<file path="src/rtl/hazard_pkg.sv">
// Shared types and widths for the pipeline hazard controller.
package hazard_pkg;

  localparam int unsigned REG_W     = 5;
  localparam int unsigned MDU_CNT_W = 4;

  typedef enum logic [1:0] {
    RUN     = 2'd0,
    MDU     = 2'd1,
    MEMWAIT = 2'd2
  } state_t;

endpackage

</file>
<file path="src/rtl/perf_counter.sv">
// Free-running event counter with increment enable; wraps modulo 2^CNT_W.
module perf_counter #(
  parameter int unsigned CNT_W = 32
) (
  input  logic             clk,
  input  logic             arst,
  input  logic             inc,
  output logic [CNT_W-1:0] cnt
);

  always_ff @(posedge clk or negedge arst) begin
    if (!arst) begin
      cnt <= '0;
    end else if (inc) begin
      cnt <= cnt + CNT_W'(1);
    end
  end

endmodule

</file>
<file path="src/rtl/pipe_hazard_ctrl.sv">
// Five-stage pipeline hazard controller: load-use stall, branch flush,
// multi-cycle MDU stall and memory-wait freeze, plus stall/flush counters.
module pipe_hazard_ctrl
  import hazard_pkg::*;
#(
  parameter int unsigned MDU_LAT = 4,
  parameter int unsigned CNT_W   = 32
) (
  input  logic             clk,
  input  logic             arst,
  input  logic [REG_W-1:0] rs1_d,
  input  logic [REG_W-1:0] rs2_d,
  input  logic [REG_W-1:0] rd_e,
  input  logic             memread_e,
  input  logic             pcsrc_e,
  input  logic             mdu_start_e,
  input  logic             mem_busy,
  output logic             en_f,
  output logic             en_d,
  output logic             en_e,
  output logic             en_m,
  output logic             srst_d,
  output logic             srst_e,
  output logic             srst_m,
  output logic [CNT_W-1:0] stall_cnt,
  output logic [CNT_W-1:0] flush_cnt
);

  state_t                 state_q, state_d;
  logic [MDU_CNT_W-1:0]   mcnt_q, mcnt_d;
  logic                   load_use;
  logic                   mdu_stall;
  logic                   run_dec;

  assign load_use = memread_e && (rd_e != '0) && ((rd_e == rs1_d) || (rd_e == rs2_d));

  always_ff @(posedge clk or negedge arst) begin
    if (!arst) begin
      state_q <= RUN;
      mcnt_q  <= '0;
    end else begin
      state_q <= state_d;
      mcnt_q  <= mcnt_d;
    end
  end

  // Next state and pipeline control; reset forces the RUN defaults.
  always_comb begin
    state_d   = state_q;
    mcnt_d    = mcnt_q;
    en_f      = 1'b1;
    en_d      = 1'b1;
    en_e      = 1'b1;
    en_m      = 1'b1;
    srst_d    = 1'b1;
    srst_e    = 1'b1;
    srst_m    = 1'b1;
    mdu_stall = 1'b0;
    run_dec   = 1'b0;

    if (!arst) begin
      state_d = RUN;
    end else if (mem_busy) begin
      en_f    = 1'b0;
      en_d    = 1'b0;
      en_e    = 1'b0;
      en_m    = 1'b0;
      state_d = MEMWAIT;
    end else begin
      unique case (state_q)
        RUN: begin
          if (mdu_start_e) begin
            mdu_stall = 1'b1;
            mcnt_d    = MDU_CNT_W'(MDU_LAT - 1);
            state_d   = MDU;
          end else begin
            run_dec = 1'b1;
          end
        end
        MDU: begin
          if (mcnt_q == '0) begin
            state_d = RUN;
          end else begin
            mdu_stall = 1'b1;
            mcnt_d    = mcnt_q - MDU_CNT_W'(1);
          end
        end
        MEMWAIT: begin
          // Resuming an interrupted MDU op keeps Execute held so it cannot leak.
          if (mcnt_q != '0) begin
            mdu_stall = 1'b1;
            mcnt_d    = mcnt_q - MDU_CNT_W'(1);
            state_d   = MDU;
          end else begin
            run_dec = 1'b1;
            state_d = RUN;
          end
        end
        default: state_d = RUN;
      endcase
    end

    if (mdu_stall) begin
      en_f   = 1'b0;
      en_d   = 1'b0;
      en_e   = 1'b0;
      srst_m = 1'b0;
    end

    // A taken branch squashes the younger instructions, making load-use moot.
    if (run_dec) begin
      if (pcsrc_e) begin
        srst_d = 1'b0;
        srst_e = 1'b0;
      end else if (load_use) begin
        en_f   = 1'b0;
        en_d   = 1'b0;
        srst_e = 1'b0;
      end
    end
  end

  perf_counter #(.CNT_W(CNT_W)) u_stall_cnt (
    .clk  (clk),
    .arst (arst),
    .inc  (!en_f),
    .cnt  (stall_cnt)
  );

  perf_counter #(.CNT_W(CNT_W)) u_flush_cnt (
    .clk  (clk),
    .arst (arst),
    .inc  (!srst_d),
    .cnt  (flush_cnt)
  );

endmodule

</file>
<file path="config.mk">
export PLATFORM = ihp-sg13g2
export DESIGN_NAME = pipe_hazard_ctrl
export DESIGN_NICKNAME = d
export VERILOG_FILES = /design/src/rtl/hazard_pkg.sv /design/src/rtl/perf_counter.sv /design/src/rtl/pipe_hazard_ctrl.sv
export SDC_FILE = /design/constraint.sdc
export NUM_CORES = 1
export LEC_CHECK = 0
export ABC_AREA = 1
export BUFFER_PORTS_ARGS = -buffer_cell sg13g2_buf_2
export CAP_MARGIN = 20
export CORE_MARGIN = 24
export CORE_UTILIZATION = 47
export CTS_BUF_LIST = sg13g2_buf_8
export DETAILED_ROUTE_END_ITERATION = 12
export HOLD_SLACK_MARGIN = 0.02
export PLACE_DENSITY = 0.76
export REMOVE_ABC_BUFFERS = 1
export SLEW_MARGIN = 10
export SYNTH_ARGS = -nofsm -noshare
export SYNTH_HDL_FRONTEND = slang
export SYNTH_HIERARCHICAL = 1
export SYNTH_SLANG_ARGS = --single-unit
</file>
<file path="constraint.sdc">
create_clock -name clk -period 1.74 [get_ports clk]
set_input_delay 0.087 -clock clk [delete_from_list [all_inputs] [get_ports clk]]
set_output_delay 0.087 -clock clk [all_outputs]
set_load 0.02 [all_outputs]
</file>
<file path="ihp-sg13g2_excerpts/config.mk">
# From ihp-sg13g2/config.mk (excerpt)
# The design's config.mk overrides what is set with ?=.
export DONT_USE_CELLS += \
sg13g2_lgcp_1 \
sg13g2_sighold \
sg13g2_slgcp_1 \
sg13g2_dfrbp_2
export IO_PLACER_V ?= Metal2
export IO_PLACER_H ?= Metal3
export MIN_ROUTING_LAYER    ?= Metal2
export MAX_ROUTING_LAYER    ?= Metal5
</file>
<file path="ihp-sg13g2_excerpts/tech.lef">
# From ihp-sg13g2/lef/sg13g2_tech.lef (excerpt)
LAYER Metal1
  TYPE ROUTING ;
  DIRECTION HORIZONTAL ;
  PITCH 0.42 ;
  WIDTH 0.16 ;
END Metal1
LAYER Metal2
  TYPE ROUTING ;
  DIRECTION VERTICAL ;
  PITCH 0.48 ;
  WIDTH 0.20 ;
END Metal2
LAYER Metal3
  TYPE ROUTING ;
  DIRECTION HORIZONTAL ;
  PITCH 0.42 ;
  WIDTH 0.20 ;
END Metal3
LAYER Metal4
  TYPE ROUTING ;
  DIRECTION VERTICAL ;
  PITCH 0.48 ;
  WIDTH 0.20 ;
END Metal4
LAYER Metal5
  TYPE ROUTING ;
  DIRECTION HORIZONTAL ;
  PITCH 0.42 ;
  WIDTH 0.20 ;
END Metal5
# From ihp-sg13g2/lef/sg13g2_stdcell.lef (excerpt)
SITE CoreSite
  CLASS CORE ;
  SIZE 0.48 BY 3.78 ;
END CoreSite
</file>
<file path="ihp-sg13g2_excerpts/setRC.tcl">
# From ihp-sg13g2/setRC.tcl (excerpt)
# Resistance in kohm and capacitance in pF, per um of wire. Final timing uses extracted values instead.
set_layer_rc -layer Metal2 -resistance 2.53519E-03 -capacitance 1.69121E-04
set_layer_rc -layer Metal3 -resistance 1.54329E-03 -capacitance 1.82832E-04
set_layer_rc -layer Metal4 -resistance 6.31424E-04 -capacitance 1.66454E-04
set_layer_rc -layer Metal5 -resistance 6.84051E-04 -capacitance 8.57431E-05
set_wire_rc -signal -resistance 2.07259E-03 -capacitance 1.73072E-04
set_wire_rc -clock -resistance 2.48603E-03 -capacitance 1.44812E-04
</file>
<file path="ihp-sg13g2_excerpts/cells.lib">
/* Excerpt of the cell library that the flow read, with its values unchanged. Cells: for some kinds
   of gate, the type with the most total area after synthesis of run 1. Some cells of the worst
   setup path after synthesis of run 1 are included. Some of that path's arcs have their delay
   table, in full. Everything else is left out. */
/* ihp-sg13g2/lib/sg13g2_stdcell_typ_1p20V_25C.lib */
library (sg13g2_stdcell_typ_1p20V_25C) {
  delay_model : table_lookup;
  capacitive_load_unit (1,pf);
  leakage_power_unit : "1pW";
  time_unit : "1ns";
  voltage_unit : "1V";
  nom_temperature : 25;
  nom_voltage : 1.2;
  operating_conditions (sg13g2_stdcell_typ_1p20V_25C) {
    process : 1;
    temperature : 25;
    voltage : 1.2;
  }
  lu_table_template (TIMING_DELAY_7x7ds1) {
    variable_1 : input_net_transition;
    variable_2 : total_output_net_capacitance;
  }
  cell (sg13g2_dfrbpq_1) {
    area : 48.9888;
    cell_leakage_power : 510.516;
    pin (Q) {
      direction : "output";
      function : "IQ";
    }
    pin (CLK) {
      direction : "input";
      capacitance : 0.00276968;
      rise_capacitance : 0.00296935;
      fall_capacitance : 0.00253673;
    }
    pin (D) {
      direction : "input";
      capacitance : 0.00141962;
      rise_capacitance : 0.00140953;
      fall_capacitance : 0.00142972;
    }
    pin (RESET_B) {
      direction : "input";
      capacitance : 0.00508666;
      rise_capacitance : 0.00509659;
      fall_capacitance : 0.00507838;
    }
    ff (IQ,IQN) {
      clear : "RESET_B'";
      clocked_on : "CLK";
      next_state : "D";
    }
  }
  cell (sg13g2_inv_1) {
    area : 5.4432;
    pin (Y) {
      direction : "output";
      function : "!(A)";
      timing () {
        related_pin : "A";
        timing_sense : negative_unate;
        timing_type : combinational;
        cell_rise (TIMING_DELAY_7x7ds1) {
          index_1 ("0.0186, 0.0966, 0.174, 0.3294, 0.6408, 1.263, 2.5074");
          index_2 ("0.001, 0.0234, 0.039, 0.0648, 0.108, 0.18, 0.3");
          values ( \
            "0.0205647, 0.0848969, 0.128137, 0.199515, 0.318905, 0.518173, 0.849492", \
            "0.0398334, 0.127379, 0.172342, 0.243951, 0.363448, 0.563548, 0.894211", \
            "0.0494593, 0.16103, 0.211237, 0.285953, 0.405855, 0.604919, 0.93662", \
            "0.06145, 0.213087, 0.276414, 0.363301, 0.491278, 0.693125, 1.02497", \
            "0.0755205, 0.288689, 0.374069, 0.487653, 0.64212, 0.86334, 1.20383", \
            "0.0904964, 0.386189, 0.508826, 0.663145, 0.869187, 1.1435, 1.52963", \
            "0.103076, 0.507299, 0.680755, 0.904929, 1.19043, 1.56201, 2.05537" \
          );
        }
      }
    }
    pin (A) {
      direction : "input";
      capacitance : 0.00286745;
      rise_capacitance : 0.0029192;
      fall_capacitance : 0.00281571;
    }
  }
  cell (sg13g2_nand2_1) {
    area : 7.2576;
    cell_leakage_power : 81.2456;
    pin (Y) {
      direction : "output";
      function : "!(A*B)";
    }
    pin (A) {
      direction : "input";
      capacitance : 0.00288593;
      rise_capacitance : 0.00292764;
      fall_capacitance : 0.00284422;
    }
    pin (B) {
      direction : "input";
      capacitance : 0.00297812;
      rise_capacitance : 0.00309603;
      fall_capacitance : 0.0028602;
    }
  }
  cell (sg13g2_nor2_1) {
    area : 7.2576;
    cell_leakage_power : 82.9235;
    pin (Y) {
      direction : "output";
      function : "!(A+B)";
      timing () {
        related_pin : "B";
        timing_sense : negative_unate;
        timing_type : combinational;
        cell_fall (TIMING_DELAY_7x7ds1) {
          index_1 ("0.0186, 0.0966, 0.174, 0.3294, 0.6408, 1.263, 2.5074");
          index_2 ("0.001, 0.0234, 0.039, 0.0648, 0.108, 0.18, 0.3");
          values ( \
            "0.0219387, 0.0737406, 0.108211, 0.165142, 0.260506, 0.419373, 0.68405", \
            "0.0431965, 0.119781, 0.157191, 0.215366, 0.310773, 0.469518, 0.734276", \
            "0.0545436, 0.154157, 0.198188, 0.261703, 0.359724, 0.518755, 0.783124", \
            "0.0688692, 0.205559, 0.262306, 0.339533, 0.449556, 0.615191, 0.880689", \
            "0.0873237, 0.280785, 0.358076, 0.459941, 0.597672, 0.790102, 1.0737", \
            "0.10902, 0.384406, 0.495475, 0.63532, 0.822689, 1.06863, 1.40788", \
            "0.131103, 0.515321, 0.67762, 0.882984, 1.14255, 1.48329, 1.92656" \
          );
        }
      }
    }
    pin (A) {
      direction : "input";
      capacitance : 0.00304068;
      rise_capacitance : 0.00301218;
      fall_capacitance : 0.00306918;
    }
    pin (B) {
      direction : "input";
      capacitance : 0.00291906;
      rise_capacitance : 0.00299277;
      fall_capacitance : 0.00284534;
    }
  }
  cell (sg13g2_xnor2_1) {
    area : 14.5152;
    cell_leakage_power : 194.767;
    pin (Y) {
      direction : "output";
      function : "!(A^B)";
    }
    pin (A) {
      direction : "input";
      capacitance : 0.00562179;
      rise_capacitance : 0.00565498;
      fall_capacitance : 0.0055886;
    }
    pin (B) {
      direction : "input";
      capacitance : 0.00508831;
      rise_capacitance : 0.00510961;
      fall_capacitance : 0.00506701;
    }
  }
}
</file>
# Use of the excerpt's cells after synthesis of run 1
synth_cells_by_type:
  columns: ["cell", "n", "total_area_um2"]
  rows:
  - ["dfrbpq_1", 70, 3429.2]
  - ["xnor2_1", 33, 479.0]
  - ["nand2_1", 46, 333.8]
  - ["nor2_1", 28, 203.2]
  - ["inv_1", 27, 147.0]
  - ["other types (17)", 129, 1364.4]
  - ["all cells", 333, 5956.7]

# Cell delays on the worst setup path before layout of run 1
# No wires, ideal clock.
synth_path_start:
  path_kind: "register to register"
  launch_clk_at_ns: 0.0000
synth_arcs:
  columns: ["cell", "arc", "edges", "input_transition_ns", "load_cap_pF", "cell_delay_ns", "t_out_ns"]
  rows:
  - ["dfrbpq_1", "CLK to Q", "rise to fall", 0.0000, 0.0170, 0.1845, 0.1845]
  - ["nor2_1", "A to Y", "fall to rise", 0.0604, 0.0058, 0.0838, 0.2684]
  - ["nand3_1", "A to Y", "rise to fall", 0.0720, 0.0056, 0.0908, 0.3591]
  - ["nor2_1", "B to Y", "fall to rise", 0.0783, 0.0030, 0.0656, 0.4247]
  - ["nor2_1", "B to Y", "rise to fall", 0.0552, 0.0028, 0.0371, 0.4618]
  - ["nor2b_1", "A to Y", "fall to rise", 0.0320, 0.0092, 0.0884, 0.5502]
  - ["nand2_1", "A to Y", "rise to fall", 0.0951, 0.0253, 0.1727, 0.7229]
  - ["inv_1", "A to Y", "fall to rise", 0.1562, 0.0166, 0.1210, 0.8439]
  - ["nand2_2", "B to Y", "rise to fall", 0.0981, 0.0135, 0.0884, 0.9323]
  - ["inv_2", "A to Y", "fall to rise", 0.0724, 0.0120, 0.0492, 0.9815]
  - ["nand2_2", "B to Y", "rise to fall", 0.0412, 0.0127, 0.0669, 1.0484]
  - ["nor3_2", "C to Y", "fall to rise", 0.0577, 0.0140, 0.1178, 1.1661]
  - ["nand4_1", "A to Y", "rise to fall", 0.1273, 0.0161, 0.2203, 1.3865]
  - ["nor3_2", "C to Y", "fall to rise", 0.2165, 0.0170, 0.1734, 1.5598]
  - ["nand3_1", "A to Y", "rise to fall", 0.1654, 0.0051, 0.1138, 1.6736]
  - ["nor2b_1", "B_N to Y", "fall to fall", 0.0900, 0.0014, 0.0906, 1.7642]
synth_capture:
  t_arrival_ns: 1.7642
  required_time_ns: 1.6216
  setup_slack_ns: -0.1425

==> metrics.txt, run 1 <==
# TYPE chip_impl_metric gauge
chip_impl_info{name="outcome",value="finished with violations"} 1
chip_impl_info{name="violations",value="max-fanout violations"} 1
chip_impl_metric{name="vdd_drop_max",unit="V"} 0.00469
chip_impl_metric{name="final.min_clock_period",unit="ns"} 1.73
chip_impl_metric{name="leakagePower",unit="nW"} 330
chip_impl_metric{name="setup.reg_to_reg.worst_slack",unit="ns"} 0.01
chip_impl_metric{name="synth_sequential_area_ratio",unit="%"} 57.6
chip_impl_metric{name="gp_congestion",unit=""} 0.535
chip_impl_info{name="critical_path.reg2reg.startpoint",value="mcnt_q[1]"} 1
chip_impl_metric{name="detailedPlace.worstSlack",unit="ns"} 0.0163
chip_impl_metric{name="setup_viol",unit=""} 0
chip_impl_metric{name="drt-pass1-iter-count",unit=""} 4
chip_impl_metric{name="grt.overflow.total",unit=""} 0
chip_impl_metric{name="post-route-drc-count",unit=""} 0
chip_impl_metric{name="place_inst",unit=""} 463
chip_impl_metric{name="area_growth_syn_to_layout",unit="%"} 30.1
chip_impl_metric{name="netlist-cell-type-count",unit=""} 22
chip_impl_metric{name="vias_in_the_first_global_route",unit=""} 2722
chip_impl_metric{name="post-route-worst-setup-slack",unit="ns"} 0.0107
chip_impl_metric{name="timing.final.max_slew_violations",unit=""} 0
chip_impl_metric{name="globalRouteTotalUtil",unit="%"} 6.30
chip_impl_metric{name="report.final.hold_viol_count",unit=""} 0
chip_impl_info{name="synth.area.top_cells",value="sg13g2_dfrbpq_1 (58%), sg13g2_xnor2_1 (8.0%), sg13g2_nand2_1 (5.6%)"} 1
chip_impl_metric{name="num_io_pins",unit=""} 92
chip_impl_metric{name="instances_no_fill",unit=""} 505
chip_impl_metric{name="worst-endpoint-required",unit="ns"} 1.85
chip_impl_metric{name="fin_nets",unit=""} 518
chip_impl_metric{name="timing.critical_path.fanout_max",unit=""} 5
chip_impl_metric{name="timing.slew.headroom",unit="%"} 90.8
chip_impl_metric{name="avg_cell_area_syn",unit="µm²"} 17.9
chip_impl_metric{name="clkSinkCount",unit=""} 70
chip_impl_metric{name="hold_slack",unit="ns"} 0.0890
chip_impl_metric{name="cts_buf_count",unit=""} 17
chip_impl_info{name="worst_hold_path_type",value="primary input to register"} 1
chip_impl_metric{name="total_number_of_yosys_warnings",unit=""} 5
chip_impl_info{name="worst_path_dominant_cell_family",value="simple AND/OR/NAND/NOR gates"} 1
chip_impl_metric{name="floorplan_core_area",unit="µm²"} 12300
chip_impl_metric{name="yosys.area.top_type_share",unit="%"} 57.6
chip_impl_metric{name="mappedNetlistArea",unit="µm²"} 5960
chip_impl_metric{name="num_rows",unit=""} 29
chip_impl_info{name="path_class",value="register to register"} 1
chip_impl_info{name="cts_tree",value="built"} 1
chip_impl_metric{name="max_freq",unit="GHz"} 0.578
chip_impl_metric{name="vias",unit=""} 2630
chip_impl_metric{name="period_share",unit="%"} 99.4
chip_impl_metric{name="totalWireLength",unit="µm"} 12000
chip_impl_info{name="netlist.top_cell.by_area",value="sg13g2_dfrbpq_1"} 1
chip_impl_metric{name="ys_seq_elements",unit=""} 70
chip_impl_metric{name="clock_tree.buffer_depth",unit=""} 2
chip_impl_info{name="leading_cell_types_in_the_layout_fill_and_taps_excluded",value="sg13g2_buf_2 (95), sg13g2_dfrbpq_1 (70), sg13g2_buf_1 (50)"} 1
chip_impl_metric{name="first_iter_violations",unit=""} 104
chip_impl_metric{name="grt_pass1_wl",unit="µm"} 18000
chip_impl_metric{name="grt_max_degree",unit=""} 17
chip_impl_metric{name="post_route_cell_area",unit="µm²"} 7750
chip_impl_metric{name="drt-vias-per-instance",unit=""} 5.21
chip_impl_info{name="worstPathCellList",value="nor2_2 > nand3_1 > buf_1 > buf_1 > a21o_1 > nand2_2 > inv_4 > nor2_2 > nand2_2 > nand2_2 > inv_2 > nand2_2 > nor3_2 > nand4_1 > nor3_2 > buf_1 > a21oi_1 > nor2b_1"} 1
chip_impl_info{name="clockRootBuffer",value="sg13g2_buf_8"} 1
chip_impl_info{name="rr_endpoint",value="u_stall_cnt/cnt[22]"} 1
chip_impl_metric{name="synthesis.instances",unit=""} 333
chip_impl_metric{name="hold_path_stages",unit=""} 3
chip_impl_metric{name="max_slew.worst_pin.slew",unit="ns"} 0.230
chip_impl_info{name="critPathSlowestCell",value="sg13g2_dfrbpq_1"} 1
chip_impl_metric{name="initial_core_util",unit="%"} 48.4
chip_impl_metric{name="fanout_violations",unit=""} 1
chip_impl_metric{name="critical_path.n_buffers_inverters",unit=""} 5
chip_impl_info{name="unrepaired_setup_endpoints_after_global_routing",value="true"} 1
chip_impl_metric{name="postCtsHoldBufs",unit=""} 0
chip_impl_metric{name="postPlaceCellArea",unit="µm²"} 7070
chip_impl_info{name="layout.cells.most_common",value="sg13g2_buf_2"} 1
chip_impl_metric{name="fraction_of_final_layout_cells_with_drive_strength_greater_than_1",unit="%"} 32.3
chip_impl_metric{name="worst-endpoint-arrival",unit="ns"} 1.83
chip_impl_metric{name="worst_skew_pair.late_latency",unit="ns"} 0.23
chip_impl_metric{name="initial_antenna_violation_count",unit=""} 0
chip_impl_metric{name="cts.htree.levels",unit=""} 4
chip_impl_metric{name="avgRoutedWirePerCell",unit="µm"} 23.8
chip_impl_metric{name="insertedDiodeCount",unit=""} 0
chip_impl_metric{name="buffer_ports.inserted",unit=""} 91
chip_impl_metric{name="dp_hpwl",unit="µm"} 9520
chip_impl_metric{name="finalClockSkew",unit="ns"} 0.00512
chip_impl_metric{name="post_cts_clock_slew_at_the_launch_and_capture_registers_of_the_worst_setup_and_hold_paths",unit="ns"} 0.03
chip_impl_metric{name="die_h",unit="µm"} 161
chip_impl_metric{name="tapCellCount",unit=""} 0
chip_impl_info{name="hold-path-endpoint",value="state_q[1]"} 1
chip_impl_metric{name="max_cap_violations",unit=""} 0
chip_impl_metric{name="power-per-cell-area",unit="nW/µm²"} 524
chip_impl_info{name="hold_path.startpoint",value="mem_busy"} 1
chip_impl_info{name="crit_start_category",value="register"} 1
chip_impl_metric{name="die_x",unit="µm"} 161
chip_impl_info{name="timing.critical_path.mode_cell",value="sg13g2_nand2_2"} 1
chip_impl_metric{name="timing.reg2reg.worst_path_depth",unit=""} 18
chip_impl_info{name="critPathCaptureType",value="register"} 1
chip_impl_metric{name="drtAntennaViolNets",unit=""} 0
chip_impl_metric{name="worst_path_largest_cell_delay",unit="ns"} 0.19
chip_impl_metric{name="floorplan.die_area",unit="µm²"} 25800
chip_impl_metric{name="final_util",unit="%"} 62.9
tightest hold or removal path: stages:
cell	delay [ns]
sg13g2_buf_2	0.07
sg13g2_nand2_1	0.07
sg13g2_inv_1	0.05
registers in the layout, summed over array words and instances, names as in the netlist:
signal and count:
mcnt_q 4, u_stall_cnt/cnt 32, u_flush_cnt/cnt 32, state_q 2
synthesized netlist by cell type (all sizes together):
cell / number
a21oi: 19
dfrbpq: 70
or2: 2
nor3: 15
nand2b: 3
xor2: 23
nand2: 55
o21ai: 4
xnor2: 33
and2: 1
nand4: 9
buf: 1
nand3: 12
nor2b: 21
inv: 31
nor2: 33
a21o: 1
repair_timing:
item                       4_1_cts  5_1_grt
setup buffers                    0       15
setup endpoints to repair        0       35
resized for setup                0       32
layout make-up:
class                           count  area [µm²]
Inverter                           31         187
Clock inverter                     10        54.4
Sequential cell                    70        3430
Clock buffer                       17         401
Fill cell                         637        4570
Multi-Input combinational cell    231        2440
Timing Repair Buffer              146        1240
worst max path at each step:
stage	startpoint	end	slack, ns	depth (start not counted)
floorplan	mcnt_q[0]	u_flush_cnt/cnt[22]	-0.14	15
global placement	mcnt_q[0]	u_stall_cnt/cnt[31]	0.08	14
detailed placement	mcnt_q[1]	u_stall_cnt/cnt[31]	0.02	14
CTS	mcnt_q[1]	u_flush_cnt/cnt[10]	0.002	17
global route	mcnt_q[0]	u_stall_cnt/cnt[23]	-0.15	16
finish	mcnt_q[1]	u_stall_cnt/cnt[22]	0.01	18
report_power, final:
part | internal, mW | switching (mW)
combinational | 0.186 | 0.238
clock | 0.727 | 0.455
sequential | 2.36 | 0.0957
per-layer routing:
| metal | vias to the layer above | wire [µm] | track usage, % |
|---|---|---|---|
| Metal5 | - | 0 | 0 |
| Metal1 | 1459 | - | - |
| Metal4 | 0 | 100 | 0 |
| Metal2 | 1151 | 6720 | 15.8 |
| Metal3 | 20 | 5220 | 10.0 |
stage by stage:
step	total power, mW	setup TNS, ns
2_1_floorplan	2.67	-1.17
3_3_place_gp	2.86	0
3_5_place_dp	2.88	0
4_1_cts	4.07	0
5_1_grt	4.20	-2.25
6_report	4.06	0
cell families after synthesis:
| group | share of synthesized area [%] |
|---|---|
| compound gates | 3.72 |
| xor+xnor | 13.6 |
| buf+inv | 3.14 |
| flops | 57.6 |
| simple gates | 21.9 |
Note: power is estimated with default switching activity, not from simulation.
==> run 2, diff against run 1 <==
--- a/config.mk
+++ b/config.mk
@@ -9,11 +9,11 @@
 export BUFFER_PORTS_ARGS = -buffer_cell sg13g2_buf_2
 export CAP_MARGIN = 20
 export CORE_MARGIN = 24
-export CORE_UTILIZATION = 47
+export CORE_UTILIZATION = 44
 export CTS_BUF_LIST = sg13g2_buf_8
 export DETAILED_ROUTE_END_ITERATION = 12
 export HOLD_SLACK_MARGIN = 0.02
-export PLACE_DENSITY = 0.76
+export PLACE_DENSITY = 0.69
 export REMOVE_ABC_BUFFERS = 1
 export SLEW_MARGIN = 10
 export SYNTH_ARGS = -nofsm -noshare
==> constraint.sdc (replaced) <==
create_clock -name clk -period 1.77 [get_ports clk]
set_input_delay 0.0885 -clock clk [delete_from_list [all_inputs] [get_ports clk]]
set_output_delay 0.0885 -clock clk [all_outputs]
set_load 0.02 [all_outputs]
==> metrics.txt, run 2 (synthesized netlist as in run 1, its figures left out) <==
# TYPE chip_impl_metric gauge
chip_impl_info{name="clockRootBuffer",value="sg13g2_buf_8"} 1
chip_impl_metric{name="gp_congestion",unit=""} 0.521
chip_impl_metric{name="worst_path_largest_cell_delay",unit="ns"} 0.18
chip_impl_metric{name="grt.overflow.total",unit=""} 0
chip_impl_info{name="critPathSlowestCell",value="sg13g2_dfrbpq_1"} 1
chip_impl_metric{name="buffer_ports.inserted",unit=""} 91
chip_impl_metric{name="worst-endpoint-arrival",unit="ns"} 1.84
chip_impl_info{name="worst_hold_path_type",value="primary input to register"} 1
chip_impl_metric{name="post_cts_clock_slew_at_the_launch_and_capture_registers_of_the_worst_setup_and_hold_paths",unit="ns"} 0.03
chip_impl_info{name="leading_cell_types_in_the_layout_fill_and_taps_excluded",value="sg13g2_buf_2 (97), sg13g2_dfrbpq_1 (69), sg13g2_buf_1 (43)"} 1
chip_impl_metric{name="globalRouteTotalUtil",unit="%"} 6.00
chip_impl_metric{name="totalWireLength",unit="µm"} 11800
chip_impl_metric{name="fin_nets",unit=""} 513
chip_impl_metric{name="report.final.hold_viol_count",unit=""} 0
chip_impl_metric{name="die_h",unit="µm"} 164
chip_impl_metric{name="floorplan.die_area",unit="µm²"} 27000
chip_impl_metric{name="clkSinkCount",unit=""} 70
chip_impl_metric{name="grt_max_degree",unit=""} 17
chip_impl_metric{name="drtAntennaViolNets",unit=""} 0
chip_impl_metric{name="initial_core_util",unit="%"} 45.2
chip_impl_info{name="violations",value="max-fanout violations"} 1
chip_impl_metric{name="post-route-drc-count",unit=""} 0
chip_impl_info{name="critPathCaptureType",value="register"} 1
chip_impl_metric{name="max_slew.worst_pin.slew",unit="ns"} 0.228
chip_impl_metric{name="hold_slack",unit="ns"} 0.0808
chip_impl_metric{name="setup_viol",unit=""} 0
chip_impl_metric{name="finalClockSkew",unit="ns"} 0.00691
chip_impl_metric{name="num_io_pins",unit=""} 92
chip_impl_info{name="path_class",value="register to register"} 1
chip_impl_info{name="top_regs",value="u_flush_cnt/cnt: 32 flops, u_stall_cnt/cnt: 32 flops, mcnt_q: 4 flops"} 1
chip_impl_metric{name="place_inst",unit=""} 452
chip_impl_metric{name="fraction_of_final_layout_cells_with_drive_strength_greater_than_1",unit="%"} 32.2
chip_impl_metric{name="grt_pass1_wl",unit="µm"} 17900
chip_impl_metric{name="die_x",unit="µm"} 164
chip_impl_metric{name="power.total",unit="mW"} 3.97
chip_impl_info{name="unrepaired_setup_endpoints_after_global_routing",value="true"} 1
chip_impl_metric{name="area_growth_syn_to_layout",unit="%"} 29.6
chip_impl_metric{name="avgRoutedWirePerCell",unit="µm"} 23.6
chip_impl_metric{name="cts.htree.levels",unit=""} 4
chip_impl_metric{name="initial_antenna_violation_count",unit=""} 0
chip_impl_metric{name="worst-endpoint-required",unit="ns"} 1.87
chip_impl_metric{name="final.min_clock_period",unit="ns"} 1.75
chip_impl_info{name="cts_tree",value="built"} 1
chip_impl_metric{name="first_iter_violations",unit=""} 189
chip_impl_metric{name="num_rows",unit=""} 30
chip_impl_metric{name="vdd_drop_max",unit="V"} 0.00935
chip_impl_metric{name="floorplan_core_area",unit="µm²"} 13200
chip_impl_metric{name="drt-vias-per-instance",unit=""} 5.23
chip_impl_metric{name="period_share",unit="%"} 98.7
chip_impl_info{name="crit_start_category",value="register"} 1
chip_impl_metric{name="worst_skew_pair.late_latency",unit="ns"} 0.22
chip_impl_metric{name="vias",unit=""} 2615
chip_impl_metric{name="clock_tree.buffer_depth",unit=""} 2
chip_impl_metric{name="max_freq",unit="GHz"} 0.572
chip_impl_info{name="layout.cells.most_common",value="sg13g2_buf_2"} 1
chip_impl_metric{name="tapCellCount",unit=""} 0
chip_impl_metric{name="fanout_violations",unit=""} 1
chip_impl_metric{name="timing.slew.headroom",unit="%"} 90.9
chip_impl_metric{name="leakagePower",unit="nW"} 387
chip_impl_metric{name="max_cap_violations",unit=""} 0
chip_impl_metric{name="insertedDiodeCount",unit=""} 0
chip_impl_metric{name="dp_hpwl",unit="µm"} 9300
chip_impl_metric{name="power-per-cell-area",unit="nW/µm²"} 514
chip_impl_metric{name="timing.critical_path.fanout_max",unit=""} 3
chip_impl_metric{name="drt-pass1-iter-count",unit=""} 4
chip_impl_metric{name="timing.final.max_slew_violations",unit=""} 0
chip_impl_info{name="worstPathCellList",value="nor2_2 > nand3_1 > nor2_2 > nor2_2 > nor2b_2 > nand4_1 > nand2_2 > nand2_2 > inv_4 > nand2_2 > nor3_2 > nand4_1 > buf_2 > buf_2 > inv_2 > nand2_2 > nor2_2 > xor2_1"} 1
chip_impl_metric{name="instances_no_fill",unit=""} 500
chip_impl_metric{name="cts_buf_count",unit=""} 17
chip_impl_metric{name="vias_in_the_first_global_route",unit=""} 2662
chip_impl_info{name="outcome",value="finished with violations"} 1
chip_impl_metric{name="postCtsHoldBufs",unit=""} 0
[run 2: cell types whose count changed in the layout (fill, tap and decap cells not counted), moves of 2 or more]
| cell | before | now |
|---|---|---|
| sg13g2_inv_2 | 7 | 4 |
| sg13g2_nand2_2 | 17 | 14 |
| sg13g2_buf_1 | 50 | 43 |
| sg13g2_nand2_1 | 38 | 41 |
| sg13g2_buf_2 | 95 | 97 |
[run 2: final cells by class]
type                    count  area [µm²]
clock inverters            10        54.4
flip-flops and latches     70        3430
multi-input cells         231        2420
fillers                   712        5450
inverters                  31         200
clock buffers              17         401
repair buffers            141        1220
[run 2: critical path: cells and delay by family, from the launching register on]
family	cells	cell delay, ns
XOR/XNOR	1	0.11
buffers and inverters	4	0.27
flip-flops	1	0.18
AND/OR/NAND/NOR	13	1.05
[run 2: path summary, 6_finish.rpt]
kind	from	endpoint	slack (ns)	cells after the start
setup / recovery	mcnt_q[1]	u_stall_cnt/cnt[17]	0.02	18
hold reg to reg	mcnt_q[3]	mcnt_q[3]	0.27	2
hold / removal	mem_busy	state_q[1]	0.08	3
min in group asynchronous	arst	u_flush_cnt/cnt[17]	0.29	2
max in group asynchronous	arst	u_stall_cnt/cnt[5]	0.53	6
setup reg to reg	mcnt_q[1]	u_stall_cnt/cnt[17]	0.02	18
[run 2: timing repair]
| action | in CTS | in global routing |
|---|---|---|
| resized for setup | 0 | 32 |
| pin swaps | 0 | 18 |
| gates cloned | 0 | 0 |
| setup buffers | 2 | 19 |
| endpoints found under the setup margin | 7 | 36 |
[run 2: metal layers]
layer   wire length (µm)  up-vias  track usage, %  share of wire, %
Metal4               192        0               0               1.6
Metal3              4860       47            9.17                41
Metal2              6740     1125            15.5                57
Metal5                 0        -               0                 0
Metal1                 -     1443               -                 -
[run 2: per-stage QoR]
step	instance area [µm²]	util, %	worst slack, ns	setup TNS [ns]
floorplan	5950	-	-0.113	-0.746
global placement	6990	53.0	0.0214	0
detailed placement	6990	53.0	-0.0354	-0.0625
CTS	7460	56.6	-0.0126	-0.0250
global route	7720	58.6	-0.155	-1.85
finish	7720	58.6	0.0230	0
[run 2: power by group]
| group | switching (mW) | internal (mW) | total [mW] |
|---|---|---|---|
| clock | 0.429 | 0.714 | 1.14 |
| combinational | 0.235 | 0.181 | 0.416 |
| sequential | 0.0908 | 2.32 | 2.41 |
